`src/rtl/request_input_dispatch_if.sv`:
```
// Portal-pipe enqueue and per-method request channels for request_input_dispatch.
// The slave modport is the dispatcher's view; the master modport is the surrounding logic's view.
interface request_input_dispatch_if #(
  parameter int NUM_METHODS = 4,
  parameter int ID_W        = 32,
  parameter int DATA_W      = 64
);
  logic                   pipe_enq__ENA;
  logic [ID_W+DATA_W-1:0] pipe_enq_v;
  logic                   pipe_enq__RDY;
  logic [NUM_METHODS-1:0] req__ENA;
  logic [DATA_W-1:0]      req_v;
  logic [NUM_METHODS-1:0] req__RDY;
  logic                   busy;
  logic [15:0]            err_count;

  modport slave (
    input  pipe_enq__ENA, pipe_enq_v, req__RDY,
    output pipe_enq__RDY, req__ENA, req_v, busy, err_count
  );

  modport master (
    output pipe_enq__ENA, pipe_enq_v, req__RDY,
    input  pipe_enq__RDY, req__ENA, req_v, busy, err_count
  );
endinterface

```
`src/rtl/request_input_dispatch.sv`:
```
// Buffers {payload, method id} messages in a small FIFO and dispatches the head to one of
// NUM_METHODS channels. Define REQUEST_DISPATCH_ERRCNT_EN to count dropped unknown ids.
module request_input_dispatch #(
  parameter int NUM_METHODS = 4,
  parameter int ID_W        = 32,
  parameter int DATA_W      = 64,
  parameter int BASE_ID     = 1,
  parameter int DEPTH       = 2
) (
  input logic CLK,
  input logic RST,
  request_input_dispatch_if.slave io
);
  localparam int              AW   = (DEPTH > 1) ? $clog2(DEPTH) : 1;
  localparam logic [AW:0]     FULL = (AW+1)'(DEPTH);
  localparam logic [ID_W-1:0] BASE = ID_W'(BASE_ID);
  localparam logic [ID_W-1:0] NM   = ID_W'(NUM_METHODS);

  logic [ID_W+DATA_W-1:0] r_mem [DEPTH];
  logic [AW-1:0]          r_wptr, r_rptr;
  logic [AW:0]            r_count;

  logic                   w_busy, w_full, w_enq, w_deq, w_valid, w_drop;
  logic [ID_W+DATA_W-1:0] w_head;
  logic [ID_W-1:0]        w_idx;
  logic [NUM_METHODS-1:0] w_ena;

  assign w_busy  = (r_count != '0);
  assign w_full  = (r_count == FULL);
  assign w_enq   = io.pipe_enq__ENA & ~w_full;
  assign w_head  = r_mem[r_rptr];
  // Unsigned wrap makes ids below BASE_ID land far above NM, so one compare covers both sides.
  assign w_idx   = w_head[ID_W-1:0] - BASE;
  assign w_valid = (w_idx < NM);
  assign w_drop  = w_busy & ~w_valid;
  assign w_deq   = (|w_ena) | w_drop;

  for (genvar g = 0; g < NUM_METHODS; g++) begin : g_ch
    assign w_ena[g] = w_busy & w_valid & (w_idx == ID_W'(g)) & io.req__RDY[g];
  end

  assign io.pipe_enq__RDY = ~w_full;
  assign io.req__ENA      = w_ena;
  assign io.req_v         = w_busy ? w_head[ID_W +: DATA_W] : '0;
  assign io.busy          = w_busy;

  always_ff @(posedge CLK) begin
    if (w_enq) r_mem[r_wptr] <= io.pipe_enq_v;
  end

  always_ff @(posedge CLK or posedge RST) begin
    if (RST) begin
      r_wptr  <= '0;
      r_rptr  <= '0;
      r_count <= '0;
    end else begin
      if (w_enq) r_wptr <= r_wptr + AW'(1);
      if (w_deq) r_rptr <= r_rptr + AW'(1);
      case ({w_enq, w_deq})
        2'b10:   r_count <= r_count + (AW+1)'(1);
        2'b01:   r_count <= r_count - (AW+1)'(1);
        default: r_count <= r_count;
      endcase
    end
  end

`ifdef REQUEST_DISPATCH_ERRCNT_EN
  logic [15:0] r_err;

  always_ff @(posedge CLK or posedge RST) begin
    if (RST)                          r_err <= '0;
    else if (w_drop && r_err != '1)   r_err <= r_err + 16'd1;
  end

  assign io.err_count = r_err;
`else
  assign io.err_count = '0;
`endif
endmodule

```
`src/flat_wrapper.sv`:
```
// flat-port wrapper written by rule: the top's interface ports become plain ports
module request_input_dispatch_flat 
#(
  parameter int NUM_METHODS = 4,
  parameter int ID_W        = 32,
  parameter int DATA_W      = 64,
  parameter int BASE_ID     = 1,
  parameter int DEPTH       = 2
)
  (CLK, RST, io_pipe_enq__ENA, io_pipe_enq_v, io_req__RDY, io_pipe_enq__RDY, io_req__ENA, io_req_v, io_busy, io_err_count);
  request_input_dispatch_if #(.NUM_METHODS(NUM_METHODS), .ID_W(ID_W), .DATA_W(DATA_W)) io_i ();
  input logic CLK;
  input logic RST;
  input wire logic [$bits(io_i.pipe_enq__ENA)-1:0] io_pipe_enq__ENA;
  input wire logic [$bits(io_i.pipe_enq_v)-1:0] io_pipe_enq_v;
  input wire logic [$bits(io_i.req__RDY)-1:0] io_req__RDY;
  output wire logic [$bits(io_i.pipe_enq__RDY)-1:0] io_pipe_enq__RDY;
  output wire logic [$bits(io_i.req__ENA)-1:0] io_req__ENA;
  output wire logic [$bits(io_i.req_v)-1:0] io_req_v;
  output wire logic [$bits(io_i.busy)-1:0] io_busy;
  output wire logic [$bits(io_i.err_count)-1:0] io_err_count;
  assign io_i.pipe_enq__ENA = io_pipe_enq__ENA;
  assign io_i.pipe_enq_v = io_pipe_enq_v;
  assign io_i.req__RDY = io_req__RDY;
  assign io_pipe_enq__RDY = io_i.pipe_enq__RDY;
  assign io_req__ENA = io_i.req__ENA;
  assign io_req_v = io_i.req_v;
  assign io_busy = io_i.busy;
  assign io_err_count = io_i.err_count;
  request_input_dispatch #(.NUM_METHODS(NUM_METHODS), .ID_W(ID_W), .DATA_W(DATA_W), .BASE_ID(BASE_ID), .DEPTH(DEPTH)) u_core (.CLK(CLK), .RST(RST), .io(io_i));
endmodule
```
`config.mk`:
```
export PLATFORM = asap7
export DESIGN_NAME = request_input_dispatch_flat
export DESIGN_NICKNAME = d
export VERILOG_FILES = /design/src/rtl/request_input_dispatch_if.sv /design/src/rtl/request_input_dispatch.sv /design/src/flat_wrapper.sv
export SDC_FILE = /design/constraint.sdc
export NUM_CORES = 1
export LEC_CHECK = 0
export BUFFER_PORTS_ARGS = -buffer_cell BUFx3_ASAP7_75t_R
export CELL_PAD_IN_SITES_DETAIL_PLACEMENT = 1
export CELL_PAD_IN_SITES_GLOBAL_PLACEMENT = 1
export CORE_MARGIN = 1.5
export CORE_UTILIZATION = 40
export CORNER = TC
export DETAILED_ROUTE_END_ITERATION = 8
export PLACE_DENSITY = 0.87
export SYNTH_ARGS = -nofsm -noshare
export SYNTH_HDL_FRONTEND = slang
export SYNTH_SLANG_ARGS = --single-unit
```
`constraint.sdc`:
```
# times in ps, capacitances in fF
create_clock -name CLK -period 535 [get_ports CLK]
set_clock_uncertainty 15 [all_clocks]
set_input_delay 107 -clock CLK [delete_from_list [all_inputs] [get_ports CLK]]
set_output_delay 107 -clock CLK [all_outputs]
set_load 1 [all_outputs]
```
==> qor.log, run 1 <==
[pwr] Power Dens Cells 11,900 nW/µm²
[detailed_routing] 1st-iter DRT viols 226
[timing] unrepaired setup endpoints after global routing yes
[setup_path] capture point of the worst reg-to-reg path u_core.r_rptr
[floorplan] Initial Util 40.8%
[floorplan] I/O Pins 189
[grt] global-route wire length before repair 4.40 mm
[setup_path] R2R setup slack 65 ps
[final_layout] end-of-flow core utilization 48.0%
[yosys] synthesized instance count 1,006
[timing] slew at the pin with the worst max-slew slack 288 ps
[detailed_routing] DR vias/cell 6.87
[cts] count of H-tree levels built during CTS 4
[timing] min cycle time layout 632 ps
[setup_path] endpoint of the most critical setup path io_req__ENA[0]
[timing] smallest setup slack after layout -96.7 ps
[yosys] Async S/R FF share, synth 2.04%
[placement] placer's final routability congestion estimate 0.548
[yosys] most used flip-flop cell after synthesis DFFHQNx1_ASAP7_75t_R
[placement] Placed Cells 1,255
[floorplan] Horiz. Die Dim 20.9 µm
[placement] hpwl dp 1.96 mm
[cts] CTS tree done
[yosys] Synth area leader DFFHQNx1_ASAP7_75t_R
[final_layout] fraction of final layout cells with drive strength greater than 1 30.2%
[pwr] Static Leakage 123 nW
[detailed_routing] number of detailed-route iterations in the first pass 4
[detailed_routing] average wire per cell in the routed design 2.18 µm
[detailed_routing] count of vias placed by the detailed router 8,901
[detailed_routing] remaining design rule violation count 0
[timing] final cycle utilization of the critical path 118%
[cts] CTS clock-pin slew for the worst setup and hold paths 20 ps
[floorplan] die span in y 20.9 µm
[cts] Sink Count 196
[yosys] area of the mapped netlist 128 µm²
[setup_path] Critical Path End Type output pin
[yosys] number of synthesized register bits 196
[floorplan] CORE AREA 314 µm²
[setup_path] source of the worst register-to-register timing path u_core.r_rptr
[setup_path] cell depth of the worst flop-to-flop path 11
[setup_path] sort of element at the start of the critical path flip-flop
[timing] fin. max-slew vios 0
[setup_path] launch point of the worst path u_core.r_rptr
[floorplan] Placement Rows 65
[cts] clock root buffer master BUFx4_ASAP7_75t_R
[detailed_routing] total wire length 2.83 mm
[hold_path] path category of the worst min-delay check in -> async
[yosys] mean instance size in the synthesized netlist 0.127 µm²
[final_layout] final design instance area without fill 150 µm²
[pwr] worst IR drop on VDD 3.98 mV
[outcome] violations in the final reports negative setup slack
[yosys] most repeated cell in the gate-level netlist after synthesis AO21x1_ASAP7_75t_R
[setup_path] required time at the endpoint of the critical path 413 ps
[grt] global-route usage over all layers 7.84%
[placement] post-place instance area 143 µm²
[timing] setup violation total in the final timing report 4
[cts] Bufs on Longest Clock Path 2
[grt] number of global-route vias before repair 8,741
[grt] Overflow after GRT 0
[yosys] ranking of synthesized cells by instance count 213 x AO21x1_ASAP7_75t_R, 195 x NOR2x1_ASAP7_75t_R, 192 x DFFHQNx1_ASAP7_75t_R
[timing] Rel. slew slack 10.1%
[final_layout] P&R area growth vs syn 17.5%
[final_layout] final non-filler cell total 1,296
[floorplan] area of the die 437 µm²
[grt] maximum number of pins on one net before global-route repair 116
[timing] max frequency 1580 MHz
[cts] TritonCTS Buffers 17
[yosys] register area share after synthesis 44.9%
[yosys] count of distinct cell types in the synthesized netlist 32
[placement] quantity of I/O buffers inserted on ports 172
[detailed_routing] antenna violation net count after detailed routing 0
[yosys] top-area cell type share of the netlist area 43.7%
[timing] count of endpoints failing hold in the final timing report 0
[setup_path] kind of critical path reg -> out
[setup_path] arrival time of data at the critical path endpoint 510 ps
[setup_path] Max FO, Critical Path 6
[outcome] outcome finished, violations left
[run] max-capacitance violation count 0
[final_layout] antenna diode count 0
[cts] worst-skew pair later-pin latency 88 ps
[final_layout] number of nets in the final layout 1,256
[yosys] biggest area contributors in the synthesized netlist DFFHQNx1_ASAP7_75t_R 44%, AO21x1_ASAP7_75t_R 15%, NOR2x1_ASAP7_75t_R 13%
[yosys] count of warnings emitted by yosys 1
==> flip-flops by register name, indices dropped and copies added (netlist names) <==
register,count
u_core.r_wptr,1
u_core.r_count,2
u_core.r_rptr,1
u_core.r_mem,192
==> through the flow <==
step	hold WS (ps)	setup TNS, ps	worst slack [ps]	total power [mW]
2_1_floorplan	53.6	0	45.0	1.25
5_1_grt	12.9	-433	-111	1.85
3_3_place_gp	56.0	-0.899	-0.526	1.41
4_1_cts	16.2	-359	-93.4	1.78
6_report	20.6	-373	-96.7	1.78
3_5_place_dp	56.4	-11.5	-6.30	1.42
==> critical path, stage by stage (launching register included) <==
cell	delay, ps
DFFASRHQNx1_ASAP7_75t_R	80
INVx2_ASAP7_75t_R	24
BUFx6f_ASAP7_75t_R	23
AO32x1_ASAP7_75t_R	36
AND4x1_ASAP7_75t_R	42
AND5x1_ASAP7_75t_R	44
OAI22x1_ASAP7_75t_R	14
OR5x1_ASAP7_75t_R	48
OR2x2_ASAP7_75t_R	27
AOI211x1_ASAP7_75t_R	27
AND4x1_ASAP7_75t_R	36
BUFx3_ASAP7_75t_R	19
==> what timing repair did <==
action / in CTS / in global routing
gates resized for setup: 4 / 13
setup endpoints to repair: 4 / 56
hold endpoints to repair: 1 / 0
gates cloned: 3 / 1
hold buffers: 1 / 0
pin swaps: 8 / 13
setup buffers: 2 / 3
==> per-layer routing <==
metal	wire length (µm)	track usage [%]	vias to the layer above
M7	0	0	-
M6	0	0	0
M5	155	3.12	0
M4	311	4.45	141
M3	1300	15.1	443
M2	1060	15.8	4708
M1	-	-	3609
==> worst min path at each step <==
stage | startpoint | endpoint
CTS | io_pipe_enq_v[90] | u_core.r_mem[1][90]
detailed placement | u_core.r_mem[0][19] | u_core.r_mem[0][19]
global placement | u_core.r_wptr | u_core.r_wptr
floorplan | u_core.r_mem[0][10] | u_core.r_mem[0][10]
global route | io_pipe_enq_v[43] | u_core.r_mem[0][43]
finish | RST | u_core.r_count[0]
==> cell families after synthesis <==
logic type	count (synthesis)	share of synthesized area [%]
other cells	2	0.0683
flops	196	44.9
simple gates	340	23.6
compound gates	306	23.3
xor+xnor	4	0.512
buf+inv	158	7.62
==> cell usage in the layout (no fill, tap or decap), types with 2 or more instances in the layout <==
cell type	n
AO21x1_ASAP7_75t_R	213
NOR2x1_ASAP7_75t_R	195
DFFHQNx1_ASAP7_75t_R	192
BUFx3_ASAP7_75t_R	186
INVx1_ASAP7_75t_R	68
OA211x2_ASAP7_75t_R	68
NAND2x1_ASAP7_75t_R	62
AND2x2_ASAP7_75t_R	34
BUFx10_ASAP7_75t_R	17
AND4x1_ASAP7_75t_R	16
TIELOx1_ASAP7_75t_R	16
AND3x1_ASAP7_75t_R	11
AO32x1_ASAP7_75t_R	11
NAND2x2_ASAP7_75t_R	9
BUFx6f_ASAP7_75t_R	8
AOI21x1_ASAP7_75t_R	4
AOI211x1_ASAP7_75t_R	4
INVx5_ASAP7_75t_R	4
DFFASRHQNx1_ASAP7_75t_R	4
TIEHIx1_ASAP7_75t_R	4
XNOR2x2_ASAP7_75t_R	3
OR3x1_ASAP7_75t_R	3
INVx6_ASAP7_75t_R	3
BUFx2_ASAP7_75t_R	3
AND2x4_ASAP7_75t_R	2
AND5x1_ASAP7_75t_R	2
OA21x2_ASAP7_75t_R	2
OR2x2_ASAP7_75t_R	2
OAI22x1_ASAP7_75t_R	2
OR5x1_ASAP7_75t_R	2
OAI21x1_ASAP7_75t_R	2
INVx3_ASAP7_75t_R	2
==> power breakdown <==
part / internal, mW / switching [mW] / leakage (nW)
clock: 0.176 / 0.176 / 7.91
combinational: 0.397 / 0.326 / 70.0
sequential: 0.617 / 0.0926 / 44.8
==> layout make-up <==
cell class,instances,area (µm²)
Tie cell,20,0.875
Inverter,69,3.03
Timing Repair Buffer,198,18.0
Fill cell,2033,163
Multi-Input combinational cell,651,61.4
Tap cell,130,3.79
Sequential cell,196,57.5
Clock inverter,12,1.72
Clock buffer,20,4.13
No activity file was read; power rests on OpenSTA's default activity.
==> inputs of run 2 (changes only) <==
- ABC_AREA: unset -> 1
- HOLD_SLACK_MARGIN: unset -> 6.0
- PLACE_DENSITY: 0.87 -> 0.82
==> run 2 against run 1 <==
Compared with the run above: the flow still finishes with violations (negative setup slack); total power rose by 61%; hold slack better by 0.54 ps; die area rose by 7.8%; cell area up 11%; flip-flop and latch count unchanged; critical endpoint unchanged; largest cell class unchanged.
==> qor.log, run 2 <==
[detailed_routing] DR vias/cell 6.74 [-1.9%]
[final_layout] largest registers u_core.r_mem (192), u_core.r_count (2)
[cts] clock root buffer master BUFx4_ASAP7_75t_R
[placement] Placement Setup Slack -13.5 ps [-7.17 ps]
[final_layout] fraction of final layout cells with drive strength greater than 1 26.5% [-3.7 points]
[yosys] biggest area contributors in the synthesized netlist DFFHQNx1_ASAP7_75t_R 40%, AO21x1_ASAP7_75t_R 16%, NOR2x1_ASAP7_75t_R 14%
[cts] TritonCTS Buffers 17 [unchanged]
[setup_path] Max FO, Critical Path 6 [unchanged]
[yosys] number of synthesized register bits 196 [unchanged]
[setup_path] most frequent cell on the critical path NOR2x1_ASAP7_75t_R
[timing] smallest setup slack after layout -95.6 ps [+1.07 ps]
[timing] count of endpoints failing hold in the final timing report 0 [unchanged]
[cts] count of H-tree levels built during CTS 4 [unchanged]
[detailed_routing] average wire per cell in the routed design 2.23 µm [+2.4%]
[timing] min cycle time layout 631 ps [-1.07 ps]
[grt] global-route usage over all layers 8.18% [+0.34 points]
[pwr] Static Leakage 135 nW [+10%]
[floorplan] Horiz. Die Dim 21.7 µm [+3.8%]
[grt] maximum number of pins on one net before global-route repair 121 [+4.3%]
[yosys] top-area cell type share of the netlist area 40.0% [-3.7 points]
[pwr] final total power 2.87 mW [+61%]
[yosys] mean instance size in the synthesized netlist 0.130 µm² [+2.2%]
[final_layout] end-of-flow core utilization 48.7% [+0.75 points]
[floorplan] CORE AREA 343 µm² [+9.4%]
[yosys] Synth area leader DFFHQNx1_ASAP7_75t_R
[final_layout] final non-filler cell total 1,419 [+9.5%]
[timing] fin. max-slew vios 0 [unchanged]
[setup_path] kind of critical path reg -> out
[timing] slew at the pin with the worst max-slew slack 224 ps [-63.5 ps]
[pwr] Power Dens Cells 17,200 nW/µm² [+45%]
[cts] Bufs on Longest Clock Path 2 [unchanged]
[placement] placer's final routability congestion estimate 0.541 [-1.4%]
[floorplan] I/O Pins 189 [unchanged]
[timing] max frequency 1590 MHz [+0.17%]
[cts] CTS clock-pin slew for the worst setup and hold paths 21 ps [about the same]
[placement] Placed Cells 1,371 [+9.2%]
[grt] Overflow after GRT 0 [unchanged]
[yosys] synthesized instance count 1,075 [+6.9%]
[detailed_routing] antenna violation net count after detailed routing 0 [unchanged]
[floorplan] area of the die 471 µm² [+7.8%]
[final_layout] combined flip-flop and latch cell area 57.5 µm² [unchanged]
[hold_path] path category of the worst min-delay check in -> reg
[grt] number of global-route vias before repair 9,686 [+11%]
[yosys] most used flip-flop cell after synthesis DFFHQNx1_ASAP7_75t_R
[timing] unrepaired setup endpoints after global routing yes
[detailed_routing] remaining design rule violation count 0 [unchanged]
[outcome] outcome finished, violations left
[setup_path] maximum single-stage delay on the critical path 72 ps [-8 ps]
[floorplan] die span in y 21.7 µm [+3.8%]
[timing] Rel. slew slack 29.9% [+20 points]
[pwr] worst IR drop on VDD 5.44 mV [+37%]
[detailed_routing] total wire length 3.17 mm [+12%]
[run] max-capacitance violation count 0 [unchanged]
[setup_path] cell-by-cell listing of the critical path BUFx6f, BUFx16f, NAND2x1, BUFx3, AOI22x1, NAND3x1, NOR3x1, AOI21x1, NOR2x1, NAND2x1, NOR2x1, NAND3x1, NOR2x1, AND2x2, BUFx3
[cts] CTS tree done
[timing] final cycle utilization of the critical path 118% [-0.20 points]
[final_layout] FILL cells 2,223 [+9.3%]
[placement] quantity of I/O buffers inserted on ports 172 [unchanged]
[grt] global-route wire length before repair 5.02 mm [+14%]
[detailed_routing] 1st-iter DRT viols 181 [-20%]
[setup_path] Critical Path End Type output pin
[hold_path] cell depth of the worst min-delay path 2
[floorplan] Placement Rows 68 [+4.6%]
[final_layout] most used cells in the layout excluding fill and tap cells 258 x AO21x1_ASAP7_75t_R, 227 x NOR2x1_ASAP7_75t_R, 226 x BUFx3_ASAP7_75t_R
[cts] worst-skew pair later-pin latency 90 ps [+2 ps]
[yosys] count of warnings emitted by yosys 1 [unchanged]
[setup_path] cell depth of the worst flop-to-flop path 18 [+7]
[yosys] area of the mapped netlist 140 µm² [+9.2%]
[outcome] violations in the final reports negative setup slack
[yosys] register area share after synthesis 41.1% [-3.8 points]
[final_layout] area taken by multi-input logic gates 73.8 µm² [+20%]
[detailed_routing] number of detailed-route iterations in the first pass 3 [-1]
[yosys] most repeated cell in the gate-level netlist after synthesis AO21x1_ASAP7_75t_R
[floorplan] Initial Util 40.8% [-0.063 points]
[setup_path] arrival time of data at the critical path endpoint 509 ps [about the same]
[setup_path] Crit-path slowest cell DFFASRHQNx1_ASAP7_75t_R
[setup_path] required time at the endpoint of the critical path 413 ps [about the same]
[final_layout] antenna diode count 0 [unchanged]
[final_layout] number of nets in the final layout 1,373 [+9.3%]
[yosys] ranking of synthesized cells by instance count 258 x AO21x1_ASAP7_75t_R, 228 x NOR2x1_ASAP7_75t_R, 192 x DFFHQNx1_ASAP7_75t_R
[yosys] Async S/R FF share, synth 2.04% [unchanged]
[final_layout] largest register by flop count u_core.r_mem
[yosys] count of distinct cell types in the synthesized netlist 30 [-6.3%]
[placement] hpwl dp 2.22 mm [+13%]
[cts] Sink Count 196 [unchanged]
[final_layout] most common library cell in the layout ignoring fill and taps AO21x1_ASAP7_75t_R
[timing] setup violation total in the final timing report 4 [unchanged]
[final_layout] number of flip-flops in the largest register 192 [unchanged]
[setup_path] sort of element at the start of the critical path flip-flop
[final_layout] P&R area growth vs syn 19.5%
[detailed_routing] count of vias placed by the detailed router 9,560 [+7.4%]
-- run 2: worst max-delay path, delay by kind of cell (launching register included) --
| kind | cells | cell delay, ps |
|---|---|---|
| flip-flops | 1 | 72 |
| AND/OR/NAND/NOR | 9 | 210 |
| buffers and inverters | 4 | 96 |
| AO/OA/AOI/OAI | 2 | 35 |
-- run 2: power breakdown --
group	switching [mW]	leakage, nW	internal [mW]	total (mW)
clock	0.185	7.80	0.168	0.353
combinational	0.780	82.4	0.717	1.50
sequential	0.187	44.8	0.834	1.02
total	1.15	135	1.72	2.87
-- run 2: logic make-up (layout without fill, tap and decap cells) --
logic type / Yosys count / in the layout / synth area share [%]
AO/OA/AOI/OAI: 361 / 361 / 24.9
XOR/XNOR: 4 / 4 / 0.480
buffers and inverters: 121 / 311 / 6.23
flip-flops: 196 / 196 / 41.1
other: 2 / 20 / 0.0626
AND/OR/NAND/NOR: 391 / 391 / 27.2
-- run 2: routing by layer --
| metal | up-vias | routed length, µm | part of all wire (%) | track usage, % |
|---|---|---|---|---|
| M7 | - | 0 | 0 | 0 |
| M6 | 0 | 0 | 0 | 0 |
| M5 | 2 | 154 | 4.9 | 2.89 |
| M4 | 128 | 333 | 11 | 4.51 |
| M3 | 416 | 1510 | 47 | 16.1 |
| M2 | 5127 | 1180 | 37 | 16.6 |
| M1 | 3887 | - | - | - |
-- run 2: repair_timing --
item | in CTS | in global routing
hold buffers | 1 | 0
gates cloned | 4 | 0
resized for setup | 25 | 4
setup endpoints to repair | 47 | 47
setup buffers | 8 | 3
pin swaps | 14 | 15
endpoints found under the hold margin | 4 | 0
-- run 2: final cells by class --
class / instances / share of cell area [%]
Tap cell: 136 / 2.37
Tie cell: 20 / 0.523
Clock buffer: 18 / 2.28
Timing Repair Buffer: 243 / 13.5
Timing Repair inverter: 1 / 0.0523
Multi-Input combinational cell: 756 / 44.2
Sequential cell: 196 / 34.4
Inverter: 35 / 0.995
Clock inverter: 14 / 1.67
-- run 2: worst paths after layout --
kind | slack (ps) | startpoint | to
max | -96 | u_core.r_rptr | io_req__ENA[0]
min | 21 | io_pipe_enq_v[19] | u_core.r_mem[1][19]
max reg2reg | 20 | u_core.r_rptr | u_core.r_count[0]
min reg2reg | 56 | u_core.r_mem[1][91] | u_core.r_mem[1][91]
max in group asynchronous | 459 | RST | u_core.r_wptr
min in group asynchronous | 24 | RST | u_core.r_count[0]
-- run 2: through the flow --
stage               cell area (µm²)  hold slack [ps]  TNS (ps)
floorplan                       141             53.9         0
global placement                158             55.5     -28.2
detailed placement              158             55.8     -53.7
CTS                             167             17.4      -346
global route                    167             12.8      -463
finish                          167             21.1      -382
==> inputs of run 3 (changes only) <==
- ABC_AREA: 1 -> 0
- PLACE_DENSITY: 0.82 -> 0.83
==> run 3 against run 2 <==
Compared with the run above: the run still ends with negative setup slack unresolved; total power fell by 38%; die area shrank 7.3%; cell count is 8.6% lower; maximum frequency down 2.2%; critical path type unchanged; critical endpoint unchanged; largest power group unchanged.
==> qor.log, run 3 (synthesized netlist as in run 1, its figures left out) <==
[outcome] outcome finished, violations left
[outcome] violations in the final reports negative setup slack
[detailed_routing] number of detailed-route iterations in the first pass 4 [+1]
[cts] Bufs on Longest Clock Path 2 [unchanged]
[final_layout] most common library cell in the layout ignoring fill and taps AO21x1_ASAP7_75t_R
[final_layout] P&R area growth vs syn 17.8%
[cts] CTS clock-pin slew for the worst setup and hold paths 20 ps [about the same]
[grt] Overflow after GRT 0 [unchanged]
[final_layout] end-of-flow core utilization 48.1% [-0.62 points]
[final_layout] most used cells in the layout excluding fill and tap cells 213 x AO21x1_ASAP7_75t_R, 195 x NOR2x1_ASAP7_75t_R, 192 x DFFHQNx1_ASAP7_75t_R
[floorplan] Initial Util 40.8% [+0.063 points]
[grt] number of global-route vias before repair 8,581 [-11%]
[final_layout] number of flip-flops in the largest register 192 [unchanged]
[cts] count of H-tree levels built during CTS 4 [unchanged]
[pwr] worst IR drop on VDD 3.22 mV [-41%]
[final_layout] largest registers u_core.r_mem (192), u_core.r_count (2)
[detailed_routing] remaining design rule violation count 0 [unchanged]
[floorplan] I/O Pins 189 [unchanged]
[setup_path] required time at the endpoint of the critical path 413 ps [about the same]
[setup_path] Crit-path slowest cell DFFASRHQNx1_ASAP7_75t_R
[placement] Placement Setup Slack -13.1 ps [+0.389 ps]
[timing] Hold Slack 20.3 ps [-0.855 ps]
[timing] slew at the pin with the worst max-slew slack 213 ps [-10.7 ps]
[timing] min cycle time layout 644 ps [+13.9 ps]
[floorplan] Horiz. Die Dim 20.9 µm [-3.7%]
[placement] hpwl dp 1.96 mm [-12%]
[cts] TritonCTS Buffers 17 [unchanged]
[setup_path] cell class contributing the biggest share of worst-path delay simple AND/OR/NAND/NOR gates
[setup_path] sort of element at the start of the critical path flip-flop
[setup_path] kind of critical path reg -> out
[floorplan] Placement Rows 65 [-4.4%]
[grt] global-route wire length before repair 4.32 mm [-14%]
[detailed_routing] average wire per cell in the routed design 2.14 µm [-4.0%]
[final_layout] antenna diode count 0 [unchanged]
[final_layout] largest register by flop count u_core.r_mem
[pwr] sequential fraction of design power 39.6% [+4.1 points]
[pwr] Static Leakage 123 nW [-8.8%]
[final_layout] number of nets in the final layout 1,257 [-8.4%]
[setup_path] maximum single-stage delay on the critical path 79 ps [+8 ps]
[run] max-capacitance violation count 0 [unchanged]
[final_layout] area taken by multi-input logic gates 60.9 µm² [-18%]
[timing] unrepaired setup endpoints after global routing yes
[pwr] final total power 1.79 mW [-38%]
[cts] CTS tree done
[hold_path] path category of the worst min-delay check in -> async
[floorplan] CORE AREA 314 µm² [-8.6%]
[cts] Sink Count 196 [unchanged]
[final_layout] FILL cells 2,062 [-7.2%]
[timing] Rel. slew slack 33.3% [+3.3 points]
[timing] max frequency 1550 MHz [-2.2%]
[setup_path] Critical Path End Type output pin
[cts] worst-skew pair later-pin latency 89 ps [about the same]
[timing] Setup TNS Final -412 ps [-30.2 ps]
[placement] Placed Cells 1,261 [-8.0%]
[floorplan] area of the die 437 µm² [-7.3%]
[timing] final cycle utilization of the critical path 120% [+2.6 points]
[setup_path] arrival time of data at the critical path endpoint 522 ps [+14 ps]
[pwr] clock network fraction of design power 20.7% [+8.4 points]
[final_layout] final non-filler cell total 1,297 [-8.6%]
[detailed_routing] count of vias placed by the detailed router 8,775 [-8.2%]
[setup_path] R2R setup slack 64 ps [+44 ps]
[placement] quantity of I/O buffers inserted on ports 172 [unchanged]
[setup_path] cell-by-cell listing of the critical path INVx2, BUFx6f, BUFx4f, AO32x1, AND2x2, AND5x1, OAI22x1, OR5x1, OR2x2, AOI211x1, AND4x1, BUFx3
[final_layout] final design instance area without fill 151 µm² [-9.7%]
[final_layout] combined flip-flop and latch cell area 57.5 µm² [unchanged]
[pwr] share of power burned in combinational logic 39.7% [-13 points]
[timing] setup violation total in the final timing report 4 [unchanged]
[detailed_routing] total wire length 2.78 mm [-12%]
[setup_path] Max FO, Critical Path 10 [+4]
[grt] maximum number of pins on one net before global-route repair 103 [-15%]
[pwr] switching power of the nets 578 µW [-50%]
[floorplan] die span in y 20.9 µm [-3.7%]
[timing] smallest setup slack after layout -109 ps [-13.9 ps]
[cts] clock root buffer master BUFx4_ASAP7_75t_R
[detailed_routing] 1st-iter DRT viols 219 [+21%]
[detailed_routing] antenna violation net count after detailed routing 0 [unchanged]
[pwr] switching part of the total power 32.3% [-7.8 points]
[detailed_routing] DR vias/cell 6.77 [+0.42%]
[pwr] Power Dens Cells 11,900 nW/µm² [-31%]
[placement] post-place instance area 144 µm² [-9.1%]
[timing] count of endpoints failing hold in the final timing report 0 [unchanged]
[placement] placer's final routability congestion estimate 0.555 [+2.7%]
[pwr] internal power of the cells 1.21 mW [-30%]
[grt] global-route usage over all layers 7.70% [-0.48 points]
[final_layout] fraction of final layout cells with drive strength greater than 1 29.5% [+3.0 points]
[setup_path] Crit path buffers/inverters 4 [unchanged]
[timing] fin. max-slew vios 0 [unchanged]
[run 3: changes by cell type in the layout (fill, tap and decap cells not counted), moves of 13 or more]
| cell | change |
|---|---|
| AND2x2_ASAP7_75t_R | +23 |
| AND4x1_ASAP7_75t_R | +16 |
| AO21x1_ASAP7_75t_R | -45 |
| AOI21x1_ASAP7_75t_R | -74 |
| BUFx3_ASAP7_75t_R | -39 |
| INVx1_ASAP7_75t_R | +36 |
| NAND2x2_ASAP7_75t_R | -38 |
| NAND3x1_ASAP7_75t_R | -13 |
| NOR2x1_ASAP7_75t_R | -32 |
| OA211x2_ASAP7_75t_R | +67 |
| OAI21x1_ASAP7_75t_R | -14 |
[run 3: what timing repair did]
item,CTS,global route
setup buffers,2,0
pin swaps,1,2
hold buffers,1,0
endpoints found under the setup margin,44,44
gates cloned,0,1
resized for setup,3,8
endpoints found under the hold margin,4,0
[run 3: power by group through the flow]
stage	Combinational (mW)	Clock, mW	Sequential (mW)
finish	0.710	0.371	0.708
global route	0.747	0.388	0.715
CTS	0.708	0.377	0.708
detailed placement	0.703	0	0.723
global placement	0.697	0	0.721
floorplan	0.534	0	0.712
[run 3: final cells by class]
type | instances | share of cell area, %
Multi-Input combinational cell | 650 | 40.3
Sequential cell | 196 | 38.1
Timing Repair Buffer | 200 | 12.0
Clock buffer | 24 | 3.29
Tap cell | 130 | 2.51
Inverter | 69 | 2.01
Clock inverter | 8 | 1.13
Tie cell | 20 | 0.580
[run 3: tightest hold or removal path: cells and delay by family]
family / cells / cell delay (ps)
buffers and inverters: 3 / 50
[run 3: per-layer routing]
layer / global-route usage [%] / vias up / wire length (µm)
M1: - / 3608 / -
M2: 15.9 / 4642 / 1060
M3: 14.9 / 405 / 1290
M4: 4.30 / 118 / 291
M5: 2.72 / 2 / 133
M6: 0 / 0 / 3
M7: 0 / - / 0
[run 3: path summary, 6_finish.rpt]
check,from,endpoint,cells past startpoint
min in group CLK,io_pipe_enq_v[92],u_core.r_mem[0][92],2
setup / recovery,u_core.r_rptr,io_req__ENA[0],12
max in group asynchronous,RST,u_core.r_rptr,3
hold reg to reg,u_core.r_mem[1][5],u_core.r_mem[1][5],2
hold / removal,RST,u_core.r_count[1],3
setup reg to reg,u_core.r_rptr,u_core.r_rptr,11
